==> src/rtl/fetch_prefetch_pkg.sv <==
// fetch_prefetch_pkg: shared types and constants for the decoupled fetch stage.
//   instr_t / addr_t   : 32-bit instruction word and byte address
//   TRUE / FALSE       : 1-bit logic constants
//   FETCH_INSTR_BYTES  : PC stride between sequential fetches
//   fetch_entry_t      : one queue entry, {instr, pc}
package fetch_prefetch_pkg;

  typedef logic [31:0] instr_t;
  typedef logic [31:0] addr_t;

  localparam logic TRUE  = 1'b1;
  localparam logic FALSE = 1'b0;

  localparam int FETCH_INSTR_BYTES = 4;

  typedef struct packed {
    instr_t instr;
    addr_t  pc;
  } fetch_entry_t;

  // Fetch addresses are always word aligned; low bits of an incoming
  // target are simply dropped.
  function automatic addr_t pc_align(input addr_t a);
    return a & ~addr_t'(FETCH_INSTR_BYTES - 1);
  endfunction

  function automatic addr_t pc_next(input addr_t a);
    return a + addr_t'(FETCH_INSTR_BYTES);
  endfunction

endpackage

==> src/rtl/fetch_prefetch_if.sv <==
// fetch_prefetch_if: instruction-memory and decode-side signals of the fetch stage.
//   imem_rd_en / imem_addr / imem_rdata        : 1-cycle-latency instruction memory
//   instr / instr_pc / instr_valid             : queue head presented to decode
//   cfsm__instr_ready                          : decode accepts the head
//   cfsm__redirect / cfsm__redirect_pc         : flush and restart fetch
// master = fetch stage, slave = memory + decode/control environment.
interface fetch_prefetch_if;
  import fetch_prefetch_pkg::*;

  logic   imem_rd_en;
  addr_t  imem_addr;
  instr_t imem_rdata;

  instr_t instr;
  addr_t  instr_pc;
  logic   instr_valid;

  logic   cfsm__instr_ready;
  logic   cfsm__redirect;
  addr_t  cfsm__redirect_pc;

  modport master (
    output imem_rd_en, imem_addr, instr, instr_pc, instr_valid,
    input  imem_rdata, cfsm__instr_ready, cfsm__redirect, cfsm__redirect_pc
  );

  modport slave (
    input  imem_rd_en, imem_addr, instr, instr_pc, instr_valid,
    output imem_rdata, cfsm__instr_ready, cfsm__redirect, cfsm__redirect_pc
  );

endinterface

==> src/rtl/fetch_queue.sv <==
// fetch_queue: synchronous FIFO with flush and an unregistered head read.
//   clk, reset   : clock, synchronous active-high reset
//   flush        : empties the queue at the edge (push/pop that cycle ignored)
//   push/push_data, pop : enqueue / dequeue strobes
//   head_data    : entry at the read pointer (meaningful when count != 0)
//   count        : occupancy, log2(DEPTH)+1 bits
// Pointers are log2(DEPTH) bits and wrap naturally, so DEPTH must be a power of two.
module fetch_queue #(
  parameter int DEPTH = 4,
  parameter int WIDTH = 64
) (
  input  logic                     clk,
  input  logic                     reset,
  input  logic                     flush,
  input  logic                     push,
  input  logic [WIDTH-1:0]         push_data,
  input  logic                     pop,
  output logic [WIDTH-1:0]         head_data,
  output logic [$clog2(DEPTH):0]   count
);

  localparam int PTR_W = $clog2(DEPTH);
  localparam int CNT_W = PTR_W + 1;

  logic [WIDTH-1:0] mem [DEPTH];
  logic [PTR_W-1:0] wr_ptr, rd_ptr;

  // Storage has no reset; occupancy alone decides what is valid.
  always_ff @(posedge clk) begin
    if (push && !flush && !reset)
      mem[wr_ptr] <= push_data;
  end

  always_ff @(posedge clk) begin
    if (reset || flush) begin
      wr_ptr <= '0;
      rd_ptr <= '0;
      count  <= '0;
    end else begin
      if (push) wr_ptr <= wr_ptr + PTR_W'(1);
      if (pop)  rd_ptr <= rd_ptr + PTR_W'(1);
      count <= count + CNT_W'(push) - CNT_W'(pop);
    end
  end

  assign head_data = mem[rd_ptr];

endmodule

==> src/rtl/fetch_prefetch.sv <==
// fetch_prefetch: decoupled instruction fetch with a DEPTH-entry prefetch queue.
//   clk, reset : clock, synchronous active-high reset
//   bus        : fetch_prefetch_if.master (imem request/response, decode handshake,
//                redirect from the control FSM)
// Owns the fetch PC, issues one sequential read per cycle while credit allows,
// tracks the single in-flight read and pushes its response into fetch_queue.
module fetch_prefetch
  import fetch_prefetch_pkg::*;
#(
  parameter addr_t RESET_PC = 32'h0000_0000,
  parameter int    DEPTH    = 4
) (
  input  logic             clk,
  input  logic             reset,
  fetch_prefetch_if.master bus
);

  localparam int PTR_W = $clog2(DEPTH);
  localparam int CNT_W = PTR_W + 1;
  localparam int OCC_W = PTR_W + 2;

  addr_t          fetch_pc;
  addr_t          inflight_pc;
  logic           inflight;
  logic [CNT_W-1:0] q_count;
  logic [OCC_W-1:0] occ;
  fetch_entry_t   head;
  fetch_entry_t   resp;
  logic           push, pop, issue;

  assign bus.instr_valid = (q_count != '0);

  // A redirect cancels the handshake: the head is flushed, not consumed.
  assign pop  = bus.instr_valid & bus.cfsm__instr_ready & ~bus.cfsm__redirect;
  assign push = inflight & ~bus.cfsm__redirect;

  // Credit: queued + in flight - leaving this cycle must stay below DEPTH,
  // so the response of anything issued now always has a slot. Counting the
  // pop lets issue resume in the very cycle the consumer unstalls.
  assign occ   = OCC_W'(q_count) + OCC_W'(inflight) - OCC_W'(pop);
  assign issue = ~reset & ~bus.cfsm__redirect & (occ < OCC_W'(DEPTH));

  assign bus.imem_rd_en = issue;
  assign bus.imem_addr  = fetch_pc;

  assign resp.instr = bus.imem_rdata;
  assign resp.pc    = inflight_pc;

  fetch_queue #(
    .DEPTH (DEPTH),
    .WIDTH ($bits(fetch_entry_t))
  ) u_queue (
    .clk       (clk),
    .reset     (reset),
    .flush     (bus.cfsm__redirect),
    .push      (push),
    .push_data (resp),
    .pop       (pop),
    .head_data (head),
    .count     (q_count)
  );

  assign bus.instr    = head.instr;
  assign bus.instr_pc = head.pc;

  always_ff @(posedge clk) begin
    if (reset) begin
      fetch_pc    <= RESET_PC;
      inflight    <= FALSE;
      inflight_pc <= RESET_PC;
    end else if (bus.cfsm__redirect) begin
      // Any response arriving this edge belongs to the old stream; dropping
      // inflight here is what squashes it.
      fetch_pc <= pc_align(bus.cfsm__redirect_pc);
      inflight <= FALSE;
    end else begin
      inflight <= issue;
      if (issue) begin
        inflight_pc <= fetch_pc;
        fetch_pc    <= pc_next(fetch_pc);
      end
    end
  end

endmodule

==> src/flat_wrapper.sv <==
// flat-port wrapper written by rule: the top's interface ports become plain ports
module fetch_prefetch_flat import fetch_prefetch_pkg::*;
#(
  parameter addr_t RESET_PC = 32'h0000_0000,
  parameter int    DEPTH    = 4
)
  (clk, reset, bus_imem_rd_en, bus_imem_addr, bus_instr, bus_instr_pc, bus_instr_valid, bus_imem_rdata, bus_cfsm__instr_ready, bus_cfsm__redirect, bus_cfsm__redirect_pc);
  fetch_prefetch_if bus_i ();
  input  logic clk;
  input  logic reset;
  output wire logic [$bits(bus_i.imem_rd_en)-1:0] bus_imem_rd_en;
  output wire logic [$bits(bus_i.imem_addr)-1:0] bus_imem_addr;
  output wire logic [$bits(bus_i.instr)-1:0] bus_instr;
  output wire logic [$bits(bus_i.instr_pc)-1:0] bus_instr_pc;
  output wire logic [$bits(bus_i.instr_valid)-1:0] bus_instr_valid;
  input wire logic [$bits(bus_i.imem_rdata)-1:0] bus_imem_rdata;
  input wire logic [$bits(bus_i.cfsm__instr_ready)-1:0] bus_cfsm__instr_ready;
  input wire logic [$bits(bus_i.cfsm__redirect)-1:0] bus_cfsm__redirect;
  input wire logic [$bits(bus_i.cfsm__redirect_pc)-1:0] bus_cfsm__redirect_pc;
  assign bus_imem_rd_en = bus_i.imem_rd_en;
  assign bus_imem_addr = bus_i.imem_addr;
  assign bus_instr = bus_i.instr;
  assign bus_instr_pc = bus_i.instr_pc;
  assign bus_instr_valid = bus_i.instr_valid;
  assign bus_i.imem_rdata = bus_imem_rdata;
  assign bus_i.cfsm__instr_ready = bus_cfsm__instr_ready;
  assign bus_i.cfsm__redirect = bus_cfsm__redirect;
  assign bus_i.cfsm__redirect_pc = bus_cfsm__redirect_pc;
  fetch_prefetch #(.RESET_PC(RESET_PC), .DEPTH(DEPTH)) u_core (.clk(clk), .reset(reset), .bus(bus_i));
endmodule
==> config.mk <==
export PLATFORM = asap7
export DESIGN_NAME = fetch_prefetch_flat
export DESIGN_NICKNAME = d
export VERILOG_FILES = /design/src/rtl/fetch_prefetch_pkg.sv /design/src/rtl/fetch_prefetch_if.sv /design/src/rtl/fetch_queue.sv /design/src/rtl/fetch_prefetch.sv /design/src/flat_wrapper.sv
export SDC_FILE = /design/constraint.sdc
export NUM_CORES = 1
export LEC_CHECK = 0
export ABC_AREA = 1
export BUFFER_PORTS_ARGS = -buffer_cell BUFx4_ASAP7_75t_R
export CAP_MARGIN = 10
export CORE_MARGIN = 1
export CORE_UTILIZATION = 55
export CORNER = BC
export DETAILED_ROUTE_END_ITERATION = 6
export HOLD_SLACK_MARGIN = 5.0
export PLACE_DENSITY = 0.8
export SETUP_SLACK_MARGIN = 30.0
export SYNTH_ARGS = -nofsm -noshare
export SYNTH_HDL_FRONTEND = slang
export SYNTH_SLANG_ARGS = --single-unit
==> constraint.sdc <==
# times in ps, capacitances in fF
create_clock -name clk -period 260 [get_ports clk]
set_input_delay 39 -clock clk [delete_from_list [all_inputs] [get_ports clk]]
set_output_delay 39 -clock clk [all_outputs]
set_load 1 [all_outputs]
==> results of run 1 <==
registers in the layout, summed over array words and instances, names as in the netlist, named ones only:
signal and cells:
u_core.bus.imem_addr 30, u_core.u_queue.rd_ptr 2, u_core.u_queue.count 3, u_core.u_queue.mem 248, u_core.u_queue.wr_ptr 2, u_core.inflight_pc 30, u_core.inflight 1
per-stage QoR:
step	power, mW	instance area [um^2]	utilization [%]	worst slack (ps)
2_1_floorplan	2.86	214	-	29.6
3_3_place_gp	3.13	231	60.6	15.4
3_5_place_dp	3.13	231	60.6	13.9
4_1_cts	4.59	257	67.2	-15.8
5_1_grt	4.73	263	68.7	-23.3
6_report	4.61	263	68.7	-14.7
layer usage:
layer,wire length (um),track usage [%],vias up
M7,0,0,-
M6,0,0,0
M5,94,1.85,0
M4,471,3.11,109
M3,2240,22.7,852
M2,1790,27.6,8296
M1,-,-,6010
synth_stat cells:
master	n
DFFHQNx1	318
INVx2	2
INVx1	79
AO22x1	1
AO21x1	291
AND2x2	26
OAI21x1	11
OR4x1	3
BUFx12f	1
NAND2x2	12
BUFx2	120
NAND2x1	373
FAx1	1
OR2x2	2
TIELOx1	1
AOI21x1	74
AND3x1	14
XOR2x2	16
BUFx6f	2
NOR2x2	2
AOI211x1	1
NOR3x1	3
NAND3x1	3
OA21x2	260
NOR2x1	35
repair_timing:
item | CTS | global route
gates resized for setup | 97 | 81
setup buffers | 27 | 16
pin swaps | 21 | 61
cloned | 21 | 8
hold endpoints to repair | 156 | 0
setup endpoints to repair | 117 | 77
hold buffers | 95 | 0
where the power goes:
part | total [mW] | switching, mW | internal (mW)
combinational | 0.974 | 0.370 | 0.604
clock | 1.45 | 0.634 | 0.816
sequential | 2.19 | 0.115 | 2.07
critical path, stage by stage (launching register included):
cell and delay (ps):
DFFHQNx2 46, BUFx6f 18, BUFx12f 15, BUFx12f 15, BUFx12f 19, AO21x1 18
NAND2x1 8, BUFx4 18
cells by family after synthesis:
kind of cell    after synthesis  share of synthesized area (%)
fa+ha+maj                     1                         0.0957
other cells                   1                         0.0205
buf+inv                     204                           6.04
flops                       318                           43.5
xor+xnor                     16                           1.20
compound gates              638                           29.2
simple gates                473                           20.0
area by class of cell:
cell class / count / area [um^2]
tie cells: 4 / 0.175
repair buffers: 374 / 43.3
well taps: 144 / 4.20
inverters: 81 / 3.85
clock buffers: 55 / 8.49
flip-flops and latches: 318 / 92.8
repair inverters: 2 / 0.175
fillers: 1810 / 120
multi-input cells: 1128 / 110
worst min-delay path by stage:
stage | endpoint | slack [ps] | cells after the start
2_1_floorplan | u_core.inflight_pc[29] | 35 | 1
3_3_place_gp | u_core.inflight_pc[31] | 36 | 1
3_5_place_dp | u_core.inflight_pc[31] | 36 | 1
4_1_cts | u_core.bus.imem_addr[2] | 5 | 4
5_1_grt | u_core.bus.imem_addr[2] | 6 | 4
6_report | u_core.bus.imem_addr[2] | 9 | 4
==> out/results.ini, run 1 <==
[outcome]
status=complete, but fails checks
violations=negative setup slack

[sta]
fmax_mhz=3640
finalSetupTns_ps=-696
slew_viol_final=0
layout_setup_ws_ps=-14.7
worst_hold_slack_ps=9.16
worst_pin_slew_ps=127
finalSetupViolCount=63
rsz0062_at_grt=true
layout_min_cycle_time_ps=275
hold_viol_final=0
maxSlewHeadroom_pct=60.3
fin_skew_ps=4.50
post-route-period-util_pct=106

[synthesis]
avgSynthCellArea_um2=0.129
synthCells=1651
ys_warn_count=1
post-synth-top-area-cell=DFFHQNx1
ys_seq_elements=318
yosys-top-cells-area=DFFHQNx1 (43%), NAND2x1 (15%), OA21x2 (12%)
netlist.area_leader.share_pct=43.5
synthesis.area_um2=213
yosysSeqAreaShare_pct=43.5
synth_cell_types=25

[run]
maxCapViolCount=0

[global_route]
grt_pass1_wl_um=7130
grt_max_degree=65
grt_pass1_vias=13800
grt_usage_pct=11.4
gr-total-overflow=0

[floorplanning]
boundaryPins=166
die_area_um2=471
initial_core_util_pct=55.8
die_y_um=21.7
rows=72
die_w_um=21.7
core_area_um2=382

[placement]
dp.cells=1884
hpwlAfterDp_um=2640
gp_congestion=0.551
portBuffers=159

[finish]
area_delta_synth_final_pct=23.1
drive_gt1_share_pct=40.2
final_cells=2106
layout_commonest_cell=NAND2x1
n_antenna_cell=0
nets=2015
final_cell_mix=NAND2x1 (350), DFFHQNx1 (313), AO21x1 (291)

[worst_setup_path]
r2r_end=u_core.bus.imem_addr[29]
startpoint_type=register
worstRegToRegCells=14
crit_end=bus_instr[4]
critical_path_required_ps=221
path_class=register to output port
r2r_slack_ps=11
critPathMaxFanout=16
arrival_ps=236
reg2reg_from=u_core.u_queue.count[1]
endpoint_kind=output port

[route]
drt_iter0_drc=181
firstDrtPassIters=4
wirelength_um=4600
post_drt_wl_per_cell_um=2.18
drc=0
via_per_inst=7.25
final_antenna_net_count=0
num_vias=15300

[worst_hold_path]
hp-class=primary input to register
hp-start=bus_cfsm__redirect

[clock_network]
numCtsBuffers=37
cts_root_buf=BUFx4
path_clk_slew_ps=12
clockBufferDepth=3
clkLatencyLatePin_ps=69
ctsHtreeMaxLevel=2
cts.sinks=318
cts_tree=done

[power]
p_leak_nw=192
powerDensity_nw_per_um2=17600
vdd_drop_max_v=0.00544

Power figures use the tool's default switching activity.
==> run 2, diff against run 1 <==
Settings changed: ABC_AREA 1 to unset.
==> run 2 against run 1 <==
Net effect: the flow still finishes with violations (negative setup slack); cell count rose by 1.6%; count of clock-buffer cells in the layout rose by 6; clock skew rose by 2.1 ps; via count rose by 3.2%; wire length rose by 0.98%; largest power group unchanged; highest routed layer unchanged.
==> out/results.ini, run 2 <==
[clock_network]
clockBufferDepth=3  ; unchanged
cts_tree=done
ctsHtreeMaxLevel=2  ; unchanged
cts.sinks=318  ; unchanged
cts_root_buf=BUFx4
clkLatencyLatePin_ps=72  ; +3 ps
path_clk_slew_ps=12  ; about the same
numCtsBuffers=37  ; unchanged

[synthesis]
avgSynthCellArea_um2=0.125  ; -3.2%
synth_flop_cell=DFFHQNx1
synth_comb_area_leader=compound AO/OA/AOI/OAI gates
synth_compound_area_share_pct=25.8  ; -3.4 points
post-synth-top-area-cell=DFFHQNx1
yosys-top-cells-area=DFFHQNx1 (44%), AO21x1 (11%), NAND2x1 (6.4%)
synth_commonest_cells=DFFHQNx1 (318), AO21x1 (272), INVx1 (192)
netlist.area_leader.share_pct=43.9  ; +0.43 points
synth_most_common_cell=DFFHQNx1
synth_cell_types=34  ; +36%
yosysSeqAreaShare_pct=43.9  ; +0.43 points
synthesis.area_um2=211  ; -0.98%
ys_warn_count=1  ; unchanged
ys_seq_elements=318  ; unchanged
synth_xor_area_share_pct=1.37  ; +0.16 points
async_flop_share_pct=0  ; unchanged
synthCells=1689  ; +2.3%
synthSimpleGateAreaFrac_pct=20.4  ; +0.35 points
synthAdderAreaFrac_pct=0.0966  ; +0.00094 points

[sta]
layout_setup_ws_ps=-27.6  ; -13.0 ps
worst_pin_slew_ps=115  ; -12.0 ps
finalSetupViolCount=63  ; unchanged
fmax_mhz=3480  ; -4.5%
rsz0062_at_grt=true
post-route-period-util_pct=111  ; +5.0 points
worst_hold_slack_ps=9.14  ; -0.0215 ps
hold_viol_final=0  ; unchanged
layout_min_cycle_time_ps=288  ; +13.0 ps
fin_skew_ps=6.56  ; +2.07 ps
finalSetupTns_ps=-1259  ; -563 ps
slew_viol_final=0  ; unchanged
maxSlewHeadroom_pct=64.0  ; +3.8 points

[worst_setup_path]
critPathMaxFanout=8  ; -8
critical_path_required_ps=221  ; about the same
startpoint_type=register
path_class=register to output port
endpoint_kind=output port
arrival_ps=249  ; +13 ps
worstRegToRegCells=7  ; -7

[global_route]
grt_max_degree=63  ; -3.1%
gr-total-overflow=0  ; unchanged
grt_pass1_wl_um=7300  ; +2.5%
grt_pass1_vias=14700  ; +6.3%
grt_usage_pct=12.0  ; +0.64 points

[route]
post_drt_wl_per_cell_um=2.17  ; -0.63%
drc=0  ; unchanged
via_per_inst=7.36  ; +1.6%
firstDrtPassIters=4  ; unchanged
drt_iter0_drc=393  ; +120%
wirelength_um=4640  ; +0.98%
num_vias=15800  ; +3.2%
final_antenna_net_count=0  ; unchanged

[power]
vdd_drop_max_v=0.00481  ; -12%
powerDensity_nw_per_um2=18300  ; +4.4%
power_mw=4.65  ; +0.87%
p_leak_nw=178  ; -7.3%

[floorplanning]
die_w_um=21.6  ; -0.45%
rows=72  ; unchanged
initial_core_util_pct=55.6  ; -0.24 points
die_y_um=21.6  ; -0.45%
core_area_um2=380  ; -0.55%
die_area_um2=466  ; -0.89%
boundaryPins=166  ; unchanged

[placement]
gp_congestion=0.547  ; -0.67%
place_ws_ps=25.1  ; +11.2 ps
hpwlAfterDp_um=2840  ; +7.5%
dp.cells=1925  ; +2.2%
portBuffers=159  ; unchanged

[finish]
final_cells=2140  ; +1.6%
layout_commonest_cell=DFFHQNx1
area_delta_synth_final_pct=20.1
regMostFlops=u_core.u_queue.mem
n_antenna_cell=0  ; unchanged
nets=2043  ; +1.4%
largest_reg_flops=248  ; unchanged
n_fill_cell=1806  ; -0.22%
drive_gt1_share_pct=39.4  ; -0.73 points
final_cell_mix=DFFHQNx1 (314), AO21x1 (272), INVx1 (191)

[worst_hold_path]
holdPathStages=4  ; unchanged
hp-class=primary input to register

[outcome]
violations=negative setup slack
status=complete, but fails checks

[run]
maxCapViolCount=0  ; unchanged

run 2: metrics by stage:
stage	utilization, %	instance area (um^2)
detailed placement	60.3	229
CTS	66.4	252
global placement	60.3	229
finish	66.8	254
global route	66.8	254
floorplan	-	211
run 2: path summary, 6_finish.rpt:
path / end / slack, ps / start
hold / removal: u_core.bus.imem_addr[16] / 9 / bus_cfsm__redirect_pc[16]
setup / recovery: bus_instr_pc[9] / -28 / register
hold reg to reg: u_core.u_queue.mem[2][17] / 38 / u_core.u_queue.mem[2][17]
setup reg to reg: u_core.bus.imem_addr[26] / 31 / u_core.bus.imem_addr[10]
run 2: metal layers:
layer  vias up  track usage, %  routed length (um)
M4         123            3.59                 581
M3        1042            24.5                2240
M7           -               0                   0
M1        6136               -                   -
M2        8454            28.1                1710
M6           0               0                   0
M5           0            2.18                 109
run 2: power breakdown:
| group | internal, mW | total [mW] | switching [mW] |
|---|---|---|---|
| clock | 0.771 | 1.41 | 0.643 |
| combinational | 0.597 | 0.962 | 0.365 |
| sequential | 2.15 | 2.28 | 0.128 |
| total | 3.52 | 4.65 | 1.14 |
run 2: worst max-delay path, cell delays in order, from the launching register on:
cell      delay [ps]
DFFHQNx3          47
BUFx6f            19
BUFx12f           16
BUFx12f           18
NAND2x1            6
OA211x2           27
AO21x1            17
BUFx4f            14
run 2: kinds of logic after synthesis:
kind of cell / Yosys count
fa+ha+maj: 1
compound gates: 544
simple gates: 486
buf+inv: 321
other cells: 1
xor+xnor: 18
flops: 318
run 2: timing repair:
item | 4_1_cts | 5_1_grt
hold buffers | 110 | 5
gates resized for setup | 85 | 8
pin swaps | 10 | 19
setup buffers | 13 | 8
cloned | 18 | 0
endpoints found under the setup margin | 71 | 69
endpoints found under the hold margin | 160 | 5
run 2: layout make-up:
cell class	instances	area (um^2)	share of cell area [%]
flip-flops and latches	318	92.8	36.6
multi-input cells	1049	101	39.9
tie cells	4	0.175	0.0690
clock buffers	61	8.37	3.30
repair buffers	372	38.6	15.2
inverters	192	8.41	3.32
well taps	144	4.20	1.66
